`src/rtl/instr_encoder.sv`:
```
// Instruction encoder: turns high-level commands into program-memory bytes.
// Single-byte ops (LOAD/MOV/ALU/NOP) are emitted one cycle after acceptance.
// JMP/JNZ expand into three bytes (x0 load, y0 load, jump). The first two
// bytes overwrite x0 and y0 as a side effect.
//
// state | meaning
// ------+---------------------------------------------------------------
// IDLE  | no expansion in progress; commands accepted, at most one byte out
// JX0   | presenting the x0 load byte (addr[3:0])
// JY0   | presenting the y0 load byte (addr[7:4])
// JOP   | presenting the final jump byte (addr[9:8], JMP/JNZ opcode)
module instr_encoder (
   input  logic       clk,
   input  logic       sync_reset,
   input  logic       cmd_valid,
   output logic       cmd_ready,
   input  logic [2:0] cmd_op,
   input  logic [2:0] cmd_dst,
   input  logic [2:0] cmd_src,
   input  logic [3:0] cmd_data,
   input  logic       cmd_x,
   input  logic       cmd_y,
   input  logic [2:0] cmd_fn,
   input  logic [9:0] cmd_addr,
   output logic [7:0] instr,
   output logic       instr_valid,
   input  logic       instr_ready,
   output logic [9:0] pm_addr,
   output logic       err,
   output logic       wrap
);

   typedef enum logic [1:0] {
      IDLE = 2'd0,
      JX0  = 2'd1,
      JY0  = 2'd2,
      JOP  = 2'd3
   } state_t;

   localparam logic [2:0] OP_LOAD = 3'd0;
   localparam logic [2:0] OP_MOV  = 3'd1;
   localparam logic [2:0] OP_ALU  = 3'd2;
   localparam logic [2:0] OP_JMP  = 3'd3;
   localparam logic [2:0] OP_JNZ  = 3'd4;
   localparam logic [2:0] OP_NOP  = 3'd5;

   state_t     r_state;
   logic [7:0] r_instr;
   logic       r_valid;
   logic [9:0] r_pm_addr;
   logic       r_err;
   logic       r_wrap;
   logic [5:0] r_addr_hi;
   logic       r_jnz;

   logic       w_accept;
   logic       w_consume;
   logic [7:0] w_byte;
   logic       w_jump;
   logic       w_illegal;

   // Ready only when idle and the output slot is free or being drained now
   assign cmd_ready = (r_state == IDLE) && (!r_valid || instr_ready) && !sync_reset;
   assign w_accept  = cmd_valid && cmd_ready;
   assign w_consume = r_valid && instr_ready;

   assign instr       = r_instr;
   assign instr_valid = r_valid;
   assign pm_addr     = r_pm_addr;
   assign err         = r_err;
   assign wrap        = r_wrap;

   // First byte of the incoming command; fields unused by the op are ignored
   always_comb begin
      w_byte    = 8'hC8;
      w_jump    = 1'b0;
      w_illegal = 1'b0;
      case (cmd_op)
         OP_LOAD: w_byte = {1'b0, cmd_dst, cmd_data};
         OP_MOV:  w_byte = {2'b10, cmd_dst, cmd_src};
         OP_ALU:  w_byte = {3'b110, cmd_x, cmd_y, cmd_fn};
         OP_JMP,
         OP_JNZ: begin
            w_jump = 1'b1;
            w_byte = {4'h0, cmd_addr[3:0]};
         end
         OP_NOP:  w_byte = 8'hC8;
         default: w_illegal = 1'b1;
      endcase
   end

   // Sequencer, output byte register, address counter and sticky flags
   always_ff @(posedge clk) begin
      if (sync_reset) begin
         r_state   <= IDLE;
         r_instr   <= 8'h00;
         r_valid   <= 1'b0;
         r_pm_addr <= 10'd0;
         r_err     <= 1'b0;
         r_wrap    <= 1'b0;
         r_addr_hi <= 6'd0;
         r_jnz     <= 1'b0;
      end else begin
         if (w_consume) begin
            r_pm_addr <= r_pm_addr + 10'd1;
            if (r_pm_addr == 10'd1023) begin
               r_wrap <= 1'b1;
            end
         end
         case (r_state)
            IDLE: begin
               if (w_accept) begin
                  if (w_illegal) begin
                     // slot was empty or is being drained this cycle
                     r_err   <= 1'b1;
                     r_valid <= 1'b0;
                  end else begin
                     r_instr <= w_byte;
                     r_valid <= 1'b1;
                     if (w_jump) begin
                        r_addr_hi <= cmd_addr[9:4];
                        r_jnz     <= (cmd_op == OP_JNZ);
                        r_state   <= JX0;
                     end
                  end
               end else if (w_consume) begin
                  r_valid <= 1'b0;
               end
            end
            JX0: begin
               if (w_consume) begin
                  r_instr <= {4'h2, r_addr_hi[3:0]};
                  r_state <= JY0;
               end
            end
            JY0: begin
               if (w_consume) begin
                  r_instr <= {(r_jnz ? 4'hF : 4'hE), 2'b00, r_addr_hi[5:4]};
                  r_state <= JOP;
               end
            end
            JOP: begin
               if (w_consume) begin
                  r_valid <= 1'b0;
                  r_state <= IDLE;
               end
            end
            default: r_state <= IDLE;
         endcase
      end
   end

endmodule

```
`config.mk`:
```
export PLATFORM = ihp-sg13g2
export DESIGN_NAME = instr_encoder
export DESIGN_NICKNAME = d
export VERILOG_FILES = /design/src/rtl/instr_encoder.sv
export SDC_FILE = /design/constraint.sdc
export NUM_CORES = 1
export LEC_CHECK = 0
export ABC_AREA = 1
export BUFFER_PORTS_ARGS = -buffer_cell sg13g2_buf_2
export CAP_MARGIN = 10
export CELL_PAD_IN_SITES_DETAIL_PLACEMENT = 1
export CELL_PAD_IN_SITES_GLOBAL_PLACEMENT = 2
export CORE_MARGIN = 20
export CORE_UTILIZATION = 32
export DETAILED_ROUTE_END_ITERATION = 10
export GPL_ROUTABILITY_DRIVEN = 0
export GPL_TIMING_DRIVEN = 0
export HOLD_SLACK_MARGIN = 0.12
export PLACE_DENSITY = 0.9
export REMOVE_ABC_BUFFERS = 1
export SLEW_MARGIN = 5
export SYNTH_ARGS = -nofsm -noshare
export SYNTH_HDL_FRONTEND = slang
export SYNTH_SLANG_ARGS = --single-unit
```
`constraint.sdc`:
```
create_clock -name clk -period 1.55 [get_ports clk]
set_clock_uncertainty 0.2 [all_clocks]
set_input_delay 0.2325 -clock clk [delete_from_list [all_inputs] [get_ports clk]]
set_output_delay 0.2325 -clock clk [all_outputs]
set_load 0.02 [all_outputs]
```
# ---- Word-level counts from Yosys, hierarchy flattened
# Index checks and enable logic that the tools add are counted.
dict set report word_totals {
  reg_bits 30
  in_bits 32
  wordCells 62
}
dict set report op_classes {
  addsub 1
  eq_ne 15
  muxes 19
  bitwise_logic 1
  reduce_logical 18
}
# op count
set ops {}
lappend ops {{8-bit 2-to-1 mux} 4}
lappend ops {{8-bit case mux with 4 select lines} 1}
lappend ops {{8-bit case mux with 3 select lines} 1}
lappend ops {{2-bit 2-to-1 mux} 6}
lappend ops {{2-bit inequality test (second input constant)} 6}
lappend ops {{10-bit by 1-bit adder with 10-bit output (second input constant)} 1}
lappend ops {{10-bit == test (second input constant)} 1}
lappend ops {{2-bit case mux with 4 select lines} 1}
lappend ops {{3-bit by 2-bit == test with 1-bit output (second input constant)} 2}
lappend ops {{3-bit == test (second input constant)} 2}
lappend ops {{6-bit AND reduction} 1}
lappend ops {{6-bit OR reduction} 1}
lappend ops {{1-bit 2-to-1 mux} 5}
lappend ops {{5-bit AND reduction} 1}
lappend ops {{2-bit == test (second input constant)} 2}
lappend ops {{1-bit logical AND} 4}
lappend ops {{4-bit AND reduction} 1}
lappend ops {{3-bit by 1-bit == test with 1-bit output (second input constant)} 1}
lappend ops {{3-bit logical NOT} 1}
lappend ops {{3-bit AND reduction} 1}
lappend ops {{3-bit nonzero test} 1}
lappend ops {{2-bit by 1-bit == test with 1-bit output (second input constant)} 1}
lappend ops {{1-bit logical NOT} 2}
lappend ops {{2-bit logical NOT} 1}
lappend ops {{other kinds (6)} 6}

# ---- Longest topological paths before layout
# Gate-level depths: netlist (run 1).
dict set report depth {
  word_depth 7
  mapped_depth 11
}

# ---- Worst setup path after synthesis (run 1)
# Ideal clock, no wire load.
dict set report synth_timing {
  kind {register to register}
  startpoint {register r_valid (netlist: instr_valid)}
  endpoint {register r_pm_addr[8] (netlist: pm_addr[8])}
  t_arrival_ns 0.942
  required_time_ns 1.231
  path_slack_ns 0.289
  stages_incl_launch_ff 8
  path_cell_list {dfrbpq_1 -> nand2_2 -> nor2_2 -> nand4_1 -> nor3_2 -> and2_1 -> nor2_1 -> nor2b_2}
}
dict set report synth_via {
  elab_chain_len 1
}
# element line_no
set synth_rtl {}
lappend synth_rtl {{from (decl)} 49} ;# logic r_valid;
lappend synth_rtl {{from (signal assigned)} 97} ;# r_valid <= 1'b0;
lappend synth_rtl {{from (signal assigned)} 116} ;# r_valid <= 1'b0;
lappend synth_rtl {{from (signal assigned)} 119} ;# r_valid <= 1'b1;
lappend synth_rtl {{1-bit logical AND} 65} ;# assign w_consume = r_valid && instr_ready;
lappend synth_rtl {{to (signal assigned)} 105} ;# r_pm_addr <= r_pm_addr + 10'd1;
lappend synth_rtl {{to (decl)} 50} ;# logic [9:0] r_pm_addr;
# No other way between the ends.
# A chain may end at the register's enable or synchronous reset.

# ---- Final worst setup path (run 1)
dict set report layout_timing {
  startpoint {input cmd_op[2]}
  endpoint {register r_instr[5] (netlist: instr[5])}
}
dict set report layout_via {
  elab_chain_len 6
}
# element line_no
set layout_rtl {}
lappend layout_rtl {{from (decl)} 17} ;# input logic [2:0] cmd_op,
lappend layout_rtl {{3-bit == test or 3-bit by 2-bit == test with 1-bit output (tied branches)} 78} ;# case (cmd_op)
lappend layout_rtl {{2-bit OR reduction} 78}
lappend layout_rtl {{8-bit case mux with 4 select lines} 78}
lappend layout_rtl {{8-bit 2-to-1 mux} 113} ;# if (w_illegal) begin
lappend layout_rtl {{8-bit 2-to-1 mux} 112} ;# if (w_accept) begin
lappend layout_rtl {{8-bit case mux with 3 select lines} 110} ;# case (r_state)
lappend layout_rtl {{to (signal assigned)} 118} ;# r_instr <= w_byte;
lappend layout_rtl {{to (signal assigned)} 132} ;# r_instr <= {4'h2, r_addr_hi[3:0]};
lappend layout_rtl {{to (signal assigned)} 138} ;# r_instr <= {(r_jnz ? 4'hF : 4'hE), 2'b00, r_addr_hi[5:4]};
lappend layout_rtl {{to (decl)} 48} ;# logic [7:0] r_instr;
# Parallel ways exist; a longest one is shown, timed or not. The select of a mux whose other input is x is not followed.

==> results of run 1 <==
-- routing by layer --
metal   up-vias  share of wire  GRT usage
Metal5        -              0          0
Metal4        0         0.0042          0
Metal3        6           0.44    0.09403
Metal2      716           0.55     0.1539
Metal1      928              -          -
-- state kept, by name, indices dropped and copies added (netlist names) --
name and cells:
err 1, r_jnz 1, r_state 2, instr 8
r_addr_hi 6, instr_valid 1, wrap 1, pm_addr 10
-- worst max-delay path: cells and delay by family --
kind | cells | cell delay [ps]
AOI/OAI and AO/OA | 2 | 240
and+or+nand+nor | 1 | 330
buffers and inverters | 2 | 520
-- layout make-up --
type	count	area share
Clock buffer	9	0.03010
Inverter	27	0.03930
Clock inverter	2	0.002508
Multi-Input combinational cell	144	0.2935
Tie cell	30	0.05017
Timing Repair Buffer	94	0.2458
Sequential cell	30	0.3386
-- final timing paths --
| check | startpoint | end | slack, ps | cells past startpoint |
|---|---|---|---|---|
| min reg2reg | pm_addr[6] | pm_addr[6] | 130 | 2 |
| min | pm_addr[6] | pm_addr[6] | 130 | 2 |
| max reg2reg | r_state[0] | instr[3] | 150 | 11 |
| max | cmd_op[2] | instr[5] | 140 | 5 |
-- cells by family after synthesis --
kind of cell / count (synthesis)
compound gates: 44
xor+xnor: 1
buf+inv: 32
flops: 30
other cells: 1
simple gates: 99
-- layout by cell type, fill, tap and decap left out --
master                 n
sg13g2_nor2b_1         2
sg13g2_nand2_2         6
sg13g2_nor3_2          2
sg13g2_o21ai_1        17
sg13g2_a21oi_1        23
sg13g2_buf_4          12
sg13g2_nor3_1         12
sg13g2_nor2_2          5
sg13g2_nor2b_2         2
sg13g2_and2_1          3
sg13g2_inv_8           1
sg13g2_inv_4           2
sg13g2_dfrbpq_1       30
sg13g2_and3_1          1
sg13g2_nand2b_1        2
sg13g2_nand4_1         3
sg13g2_dlygate4sd3_1  29
sg13g2_tiehi          30
sg13g2_nor2_1         25
sg13g2_xnor2_1         1
sg13g2_buf_1           7
sg13g2_nand3_1         6
sg13g2_inv_1          26
sg13g2_nand2_1        30
sg13g2_a22oi_1         3
sg13g2_buf_2          55
sg13g2_a221oi_1        1
-- synthesized netlist by cell type --
cell type	number
sg13g2_nor2_2	5
sg13g2_a221oi_1	1
sg13g2_xnor2_1	1
sg13g2_nor2b_2	2
sg13g2_a22oi_1	3
sg13g2_nor2b_1	2
sg13g2_a21oi_1	23
sg13g2_tiehi	1
sg13g2_and2_1	3
sg13g2_inv_8	1
sg13g2_nor3_1	12
sg13g2_inv_4	2
sg13g2_dfrbpq_1	30
sg13g2_nor2_1	25
sg13g2_nand2_2	5
sg13g2_o21ai_1	17
sg13g2_and3_1	1
sg13g2_nor3_2	2
sg13g2_inv_1	24
sg13g2_nand3_1	6
sg13g2_nand4_1	3
sg13g2_buf_1	2
sg13g2_nand2b_1	2
sg13g2_buf_4	1
sg13g2_buf_8	2
sg13g2_nand2_1	31
-- report_power, final --
group	total, uW	internal, uW	switching, uW
sequential	1090	1080	8.90
combinational	189	92.5	96.9
clock	408	216	192
total	1680	1380	298
-- metrics by stage --
stage                       util  hold WS (ps)  setup TNS [ps]
after CTS                 0.4915         121.4               0
after global placement    0.4123         74.16          -152.0
after floorplan                -         65.19               0
after detailed placement  0.4198         78.67           -6527
after global routing      0.4959         136.2               0
final                     0.4959         126.8               0
-- timing repair --
item / in CTS / in global routing
resized for setup: 4 / 4
hold buffers: 28 / 1
setup buffers: 3 / 2
setup endpoints to repair: 15 / 14
hold endpoints to repair: 20 / 5
pin swaps: 2 / 2
==> reports/summary.txt, run 1 <==
STATUS
----------------------------------------------------------------------------------
Result of the run                                                     complete, no violations

SYNTHESIS
----------------------------------------------------------------------------------
Compound-gate portion of the synthesized area                               0.1369
Flip-flop and latch count after synthesis                                       30
Average size of a mapped cell                                          14.46 sq um
Portion of synthesized cell area occupied by the leading cell type          0.4909
Distinct cell type count of the synthesized netlist                             26
Sequential area share after synthesis                                       0.4909
Simple logic cell fraction of the synthesized area                          0.2824
Ys Warns                                                                         1
Largest family of logic cells by synthesized area                     simple AND/OR/NAND/NOR gates
Cell accounting for the most synthesized area                         sg13g2_dfrbpq_1
XOR/XNOR share of the synthesized area                                    0.004849
Syn Inst Count                                                                 207
Netlist Area Pre-Place                                                0.002994 sq mm
Main area contributors after synthesis                                sg13g2_dfrbpq_1, sg13g2_nand2_1, sg13g2_a21oi_1, sg13g2_nor2_1, sg13g2_o21ai_1
Multiplexer area fraction after synthesis                                        0

CLOCKING
----------------------------------------------------------------------------------
Clock latency on the worst-skew pair                                        220 ps
Htree depth                                                                      3
Buffer cell driving the clock tree root                               sg13g2_buf_4
Cts bufs inserted                                                                9
Number of sinks driven by the clock tree                                        30
Clock tree buffer depth                                                          2
Clock tree from TritonCTS                                                    built
Reg clk slew, reported paths                                                 40 ps

GRT
----------------------------------------------------------------------------------
Pin count of the biggest net entering global routing                             9
Antenna violations before repair                                                 0
Wire length of the first global-routing pass                              12.05 mm
Global-route usage over all layers                                         0.06024
Overflow left after global routing                                               0
Vias in the first global route                                                1895

FINISH
----------------------------------------------------------------------------------
Final net count                                                                368
Total inserted antenna cells                                                     0
Storage cell area                                                     0.001470 sq mm
Final std cells w/o fill                                                       336
Fillers                                                                        641
Layout area overhead                                                        44.97%
Multi-input combinational cell area                                   0.001274 sq mm
Final cell area excluding filler cells                                0.004340 sq mm
Ratio of cells with drive above 1 in the final layout                       0.2530

FLOORPLAN
----------------------------------------------------------------------------------
Overall die area                                                      0.01869 sq mm
Height of the die                                                     136.7 microns
Number of I/O pins                                                              54
Inserted tap cell count                                                          0
Placement row count                                                             24
Floorplan Core Area                                                   0.008753 sq mm
Horiz. Die Dim                                                        136.7 microns
Initial core utilization                                                    0.3420

DETAILED ROUTING
----------------------------------------------------------------------------------
Total iterations of the first detailed-routing run                               4
Detailed router's first-iteration violation count                               70
Total via count in the routed design                                          1650
Detailed-route wire length per cell                                   22.13 microns
DRT Metal2 WL                                                             4.099 mm
Via-to-Cell Ratio                                                            4.911
Number of remaining DRC errors                                                   0
Remaining number of nets flagged by the antenna check after routing              0
Metal4 wirelength from detailed routing                                 31 microns
Metal3 wire length                                                        3.304 mm
Total Wirelength                                                          7.435 mm

WORST SETUP PATH
----------------------------------------------------------------------------------
Delay contributed by the slowest stage of the critical path                 430 ps
Sort of element at the start of the critical path                        input pin
Slowest CP cell                                                       sg13g2_dlygate4sd3_1
Crit path kind                                                           in -> reg
Ordered list of cells on the worst path                               buf_2 -> nor3_1 -> a221oi_1 -> dlygate4sd3_1 -> a21oi_1
Required time reported for the critical path endpoint                      1460 ps
Highest net fanout along the worst path                                          7
Type of destination of the critical path                                 flip-flop
Data arrival time at the worst-slack endpoint                              1310 ps

PLACE
----------------------------------------------------------------------------------
DP HPWL                                                                   5.627 mm
Instance area at placement                                            0.003674 sq mm
I/O Buffers                                                                     53
Count of placed standard cells including taps                                  293
Setup WS pre-CTS                                                         -538.1 ps

TIMING
----------------------------------------------------------------------------------
Total setup violations reported at the end of the flow                           0
Ratio of final minimum period to clock period                               0.9082
Max Freq                                                                 710.4 MHz
RSZ-0062 raised after global routing                                         false
Minimum clock period after layout                                          1408 ps
Headroom to the max-slew limit                                              0.8480
Transition time at the pin with the least slew margin                     381.1 ps
Number of max-fanout violations in the final report                              0
Fin worst setup slack                                                     142.3 ps
Hold violation total from the final report                                       0
Max-slew violation total from the final report                                   0

POWER AND IR DROP
----------------------------------------------------------------------------------
Post-layout power                                                          1683 uW
Static leakage                                                           0.2684 uW
Worst-case vdd ir drop                                                     7597 uV
Power Dens Cells                                                      387.8 mW/mm^2

MIN PATH
----------------------------------------------------------------------------------
Type of the worst min-delay path                                        reg -> reg

FLOW RUN
----------------------------------------------------------------------------------
Max-cap violations                                                               0

No activity file was read; power rests on OpenSTA's default activity.
==> inputs of run 2 (changes only) <==
--- a/config.mk
+++ b/config.mk
@@ -17,6 +17,7 @@
 export GPL_TIMING_DRIVEN = 0
 export HOLD_SLACK_MARGIN = 0.12
 export PLACE_DENSITY = 0.9
+export RECOVER_POWER = 25
 export REMOVE_ABC_BUFFERS = 1
 export SLEW_MARGIN = 5
 export SYNTH_ARGS = -nofsm -noshare
==> run 2 against run 1 <==
Utilization is 0.27 points lower; register-to-register slack hardly changed; flip-flop and latch count stayed put; die area stayed put; clock-buffer cell count stayed put; final area is 0.54% lower.
==> reports/summary.txt, run 2 (synthesized netlist as in run 1, its figures left out) <==
STATUS
----------------------------------------------------------------------------------
Result of the run                                                     complete, no violations

MIN PATH
----------------------------------------------------------------------------------
Type of the worst min-delay path                                        reg -> reg
Cell count of the worst hold path                                                2

GRT
----------------------------------------------------------------------------------
Pin count of the biggest net entering global routing                             9
Vias in the first global route                                                1895
Busiest metal layer after global routing                                    Metal2
Global Route Metal4 Usage                                                        0
Wire length of the first global-routing pass                              12.05 mm
Antenna violations before repair                                                 0
Metal3 usage                                                               0.09403
Overflow left after global routing                                               0
Metal2 usage                                                                0.1539
Global-route usage over all layers                                         0.06024

FLOORPLAN
----------------------------------------------------------------------------------
Horiz. Die Dim                                                        136.7 microns
Placement row count                                                             24
Inserted tap cell count                                                          0
Floorplan Core Area                                                   0.008753 sq mm
Initial core utilization                                                    0.3420
Overall die area                                                      0.01869 sq mm
Height of the die                                                     136.7 microns
Number of I/O pins                                                              54

CLOCKING
----------------------------------------------------------------------------------
Clock latency on the worst-skew pair                                        220 ps
Number of sinks driven by the clock tree                                        30
Buffer cell driving the clock tree root                               sg13g2_buf_4
Reg clk slew, reported paths                                                 40 ps
Htree depth                                                                      3
Clock tree buffer depth                                                          2
Clock tree from TritonCTS                                                    built
Cts bufs inserted                                                                9

DETAILED ROUTING
----------------------------------------------------------------------------------
Via-to-Cell Ratio                                                            4.955
Detailed-route wire length per cell                                   22.15 microns
Remaining number of nets flagged by the antenna check after routing              0
Detailed router's first-iteration violation count                               73
Total Wirelength                                                          7.442 mm
Total via count in the routed design                                          1665
Total iterations of the first detailed-routing run                               4
Number of remaining DRC errors                                                   0

FINISH
----------------------------------------------------------------------------------
Ratio of cells with drive above 1 in the final layout                       0.2143
Final net count                                                                368
Final cell area excluding filler cells                                0.004316 sq mm
Total inserted antenna cells                                                     0
Layout area overhead                                                        44.18%
Leading cell types in the layout, fill and taps excluded              sg13g2_buf_2, sg13g2_nand2_1, sg13g2_dfrbpq_1, sg13g2_tiehi, sg13g2_dlygate4sd3_1
Multi-input combinational cell area                                   0.001274 sq mm
Final Core Density                                                          0.4932
Storage cell area                                                     0.001470 sq mm
Most common cell after layout, fill and taps aside                    sg13g2_buf_2
Number of flip-flops in the largest register                                    10
Fillers                                                                        646
Final std cells w/o fill                                                       336

WORST SETUP PATH
----------------------------------------------------------------------------------
Setup slack on the worst flop-to-flop path                                  150 ps
Required time reported for the critical path endpoint                      1450 ps
Ordered list of cells on the worst path                               buf_2 -> nor3_1 -> a221oi_1 -> dlygate4sd3_1 -> a21oi_1
Cell count along the critical path                                               5
Highest net fanout along the worst path                                          7
Delay contributed by the slowest stage of the critical path                 430 ps
Family of cells with the greatest summed delay on the critical path   buffers and inverters
Sort of element at the start of the critical path                        input pin
Slowest CP cell                                                       sg13g2_dlygate4sd3_1
Data arrival time at the worst-slack endpoint                              1310 ps
Crit path kind                                                           in -> reg
Number of cells on the worst reg-to-reg path                                    11
Type of destination of the critical path                                 flip-flop
Number of buffers and inverters on the critical path                             2

POWER AND IR DROP
----------------------------------------------------------------------------------
Static leakage                                                           0.2681 uW
Power Dens Cells                                                      388.8 mW/mm^2
Worst-case vdd ir drop                                                     7578 uV

TIMING
----------------------------------------------------------------------------------
Minimum clock period after layout                                          1409 ps
Transition time at the pin with the least slew margin                     381.1 ps
Fin worst setup slack                                                     141.1 ps
WHS                                                                       123.8 ps
RSZ-0062 raised after global routing                                         false
Total setup violations reported at the end of the flow                           0
Hold violation total from the final report                                       0
Headroom to the max-slew limit                                              0.8480
Number of max-fanout violations in the final report                              0
Ratio of final minimum period to clock period                               0.9090
Max Freq                                                                 709.8 MHz
Max-slew violation total from the final report                                   0

PLACE
----------------------------------------------------------------------------------
Instance area at placement                                            0.003674 sq mm
DP HPWL                                                                   5.627 mm
I/O Buffers                                                                     53
Setup WS pre-CTS                                                         -538.1 ps
Count of placed standard cells including taps                                  293

FLOW RUN
----------------------------------------------------------------------------------
Max-cap violations                                                               0

## run 2: changes by cell type in the layout (fill, tap and decap cells not counted)
cell and delta:
sg13g2_buf_1 +13, sg13g2_buf_2 -13
## run 2: cell type report
class	count	share of cell area
Sequential cell	30	0.3405
Timing Repair Buffer	94	0.2417
Inverter	27	0.03951
Multi-Input combinational cell	144	0.2951
Clock inverter	2	0.002522
Tie cell	30	0.05044
Clock buffer	9	0.03026
## run 2: path summary, 6_finish.rpt
check,from,end
setup / recovery,cmd_op[2],instr[5]
hold / removal,pm_addr[6],pm_addr[6]
setup reg to reg,r_state[0],instr[3]
hold reg to reg,pm_addr[6],pm_addr[6]
## run 2: per-stage QoR
step           setup TNS (ps)  power (uW)
6_report                    0        1678
5_1_grt                     0        1745
4_1_cts                     0        1689
3_5_place_dp            -6527        1249
3_3_place_gp           -152.0        1241
2_1_floorplan               0        1174
## run 2: repair_timing
action | 4_1_cts | 5_1_grt
pin swaps | 2 | 2
setup endpoints to repair | 15 | 14
hold buffers | 28 | 1
gates resized for setup | 4 | 4
setup buffers | 3 | 2
endpoints found under the hold margin | 20 | 5
## run 2: per-layer routing
metal / wire length, microns / vias to the layer above
Metal5: 0 / -
Metal4: 24 / 0
Metal3: 3304 / 6
Metal2: 4113 / 731
Metal1: - / 928
## run 2: worst min-delay path, cell delays in order (launching register included)
cell	delay [ps]
sg13g2_dfrbpq_1	190
sg13g2_nor2_1	70
sg13g2_nor3_1	40
## run 2: power by group
part	internal, uW	switching (uW)
Combinational	89.9	96.8
Clock	216	190
Sequential	1080	8.81
==> inputs of run 3 (changes only) <==
--- a/config.mk
+++ b/config.mk
@@ -16,7 +16,7 @@
 export GPL_ROUTABILITY_DRIVEN = 0
 export GPL_TIMING_DRIVEN = 0
 export HOLD_SLACK_MARGIN = 0.12
-export PLACE_DENSITY = 0.9
+export PLACE_DENSITY_LB_ADDON = 0.1
 export RECOVER_POWER = 25
 export REMOVE_ABC_BUFFERS = 1
 export SLEW_MARGIN = 5
==> run 3 against run 2 <==
Hold slack worse by 6.2 ps; sequential power about the same; register-to-register slack worse by 20 ps; utilization is 0.89 points lower.
==> reports/summary.txt, run 3 (synthesized netlist as in run 1, its figures left out) <==
STATUS
----------------------------------------------------------------------------------
Result of the run                                                     complete, no violations

DETAILED ROUTING
----------------------------------------------------------------------------------
Remaining number of nets flagged by the antenna check after routing              0
Detailed-route wire length per cell                                   21.28 microns
Number of remaining DRC errors                                                   0
Via-to-Cell Ratio                                                            4.898
Total iterations of the first detailed-routing run                               4
Detailed router's first-iteration violation count                               41
Total Wirelength                                                          7.108 mm
Total via count in the routed design                                          1636

FINISH
----------------------------------------------------------------------------------
Leading cell types in the layout, fill and taps excluded              sg13g2_buf_2, sg13g2_nand2_1, sg13g2_dfrbpq_1, sg13g2_tiehi, sg13g2_inv_1
Layout area overhead                                                        41.58%
Total inserted antenna cells                                                     0
Ratio of cells with drive above 1 in the final layout                       0.2156
Storage cell area                                                     0.001470 sq mm
Fillers                                                                        651
Number of flip-flops in the largest register                                    10
Final cell area excluding filler cells                                0.004238 sq mm
Final net count                                                                366
Most common cell after layout, fill and taps aside                    sg13g2_buf_2
Multi-input combinational cell area                                   0.001270 sq mm

WORST SETUP PATH
----------------------------------------------------------------------------------
Sort of element at the start of the critical path                        input pin
Highest net fanout along the worst path                                          7
Slowest CP cell                                                       sg13g2_dlygate4sd3_1
Ordered list of cells on the worst path                               buf_2 -> nor3_1 -> a221oi_1 -> dlygate4sd3_1 -> a21oi_1
Delay contributed by the slowest stage of the critical path                 440 ps
Type of destination of the critical path                                 flip-flop
Crit path kind                                                           in -> reg
Required time reported for the critical path endpoint                      1440 ps
Data arrival time at the worst-slack endpoint                              1410 ps

TIMING
----------------------------------------------------------------------------------
Max-slew violation total from the final report                                   0
Setup TNS                                                                     0 ps
Transition time at the pin with the least slew margin                     449.1 ps
Headroom to the max-slew limit                                              0.8209
RSZ-0062 raised after global routing                                         false
Minimum clock period after layout                                          1511 ps
Hold violation total from the final report                                       0
Number of max-fanout violations in the final report                              0
Total setup violations reported at the end of the flow                           0
Max Freq                                                                 661.8 MHz
Ratio of final minimum period to clock period                               0.9749

CLOCKING
----------------------------------------------------------------------------------
Number of sinks driven by the clock tree                                        30
Htree depth                                                                      3
Clock tree buffer depth                                                          2
Cts bufs inserted                                                                9
Buffer cell driving the clock tree root                               sg13g2_buf_4
Reg clk slew, reported paths                                                 40 ps
Clock tree from TritonCTS                                                    built
Clock latency on the worst-skew pair                                        220 ps

FLOORPLAN
----------------------------------------------------------------------------------
Floorplan Core Area                                                   0.008753 sq mm
Height of the die                                                     136.7 microns
Initial core utilization                                                    0.3420
Inserted tap cell count                                                          0
Number of I/O pins                                                              54
Placement row count                                                             24
Overall die area                                                      0.01869 sq mm
Horiz. Die Dim                                                        136.7 microns

FLOW RUN
----------------------------------------------------------------------------------
Max-cap violations                                                               0

MIN PATH
----------------------------------------------------------------------------------
Type of the worst min-delay path                                        reg -> reg

GRT
----------------------------------------------------------------------------------
Antenna violations before repair                                                 0
Overflow left after global routing                                               0
Global-route usage over all layers                                         0.05390
Pin count of the biggest net entering global routing                             9
Wire length of the first global-routing pass                              10.90 mm
Vias in the first global route                                                1812

POWER AND IR DROP
----------------------------------------------------------------------------------
Static leakage                                                           0.2703 uW
Worst-case vdd ir drop                                                     2975 uV
Post-layout power                                                          1662 uW
Power Dens Cells                                                      392.0 mW/mm^2

PLACE
----------------------------------------------------------------------------------
I/O Buffers                                                                     53
DP HPWL                                                                   5.596 mm
Instance area at placement                                            0.003674 sq mm

-- run 3: what timing repair did --
action / 4_1_cts / 5_1_grt
setup endpoints to repair: 15 / 12
resized for setup: 2 / 2
pin swaps: 1 / 1
hold buffers: 24 / 0
hold endpoints to repair: 15 / 0
setup buffers: 1 / 5
gates cloned: 0 / 0
-- run 3: layout make-up --
| type | count | area share |
|---|---|---|
| clock inverters | 2 | 0.002568 |
| clock buffers | 9 | 0.03082 |
| tie cells | 30 | 0.05137 |
| flip-flops and latches | 30 | 0.3467 |
| repair buffers | 92 | 0.2286 |
| inverters | 27 | 0.04024 |
| multi-input cells | 144 | 0.2997 |
-- run 3: stage by stage --
step	setup WS [ps]	hold slack, ps	utilization	instances
2_1_floorplan	289.3	65.19	-	231
3_3_place_gp	-68.90	75.96	0.4123	284
3_5_place_dp	-406.6	82.65	0.4198	293
4_1_cts	8.669	122.1	0.4822	329
5_1_grt	1.791	133.5	0.4842	334
6_report	38.86	117.5	0.4842	334
-- run 3: worst paths after layout --
check	from	endpoint	slack, ps	cells after the start
setup / recovery	cmd_op[2]	instr[5]	40	5
hold reg to reg	r_jnz	r_jnz	120	2
setup reg to reg	r_state[1]	instr[5]	130	7
hold / removal	r_jnz	r_jnz	120	2
-- run 3: power by group --
group,internal [uW],switching [uW],total (uW)
registers,1080,8.16,1090
logic,83.5,94.8,178
clock network,215,183,398
total,1380,286,1660
-- run 3: critical path: cells and delay by family --
family                 cells  cell delay [ps]
AND/OR/NAND/NOR            1              380
AO/OA/AOI/OAI              2              270
buffers and inverters      2              530
-- run 3: metal layers --
layer | part of all wire | vias up | GRT usage | wire length, microns
Metal5 | 0 | - | 0 | 0
Metal1 | - | 928 | - | -
Metal4 | 0.0080 | 0 | 0 | 57
Metal3 | 0.45 | 7 | 0.09071 | 3190
Metal2 | 0.54 | 701 | 0.1291 | 3861
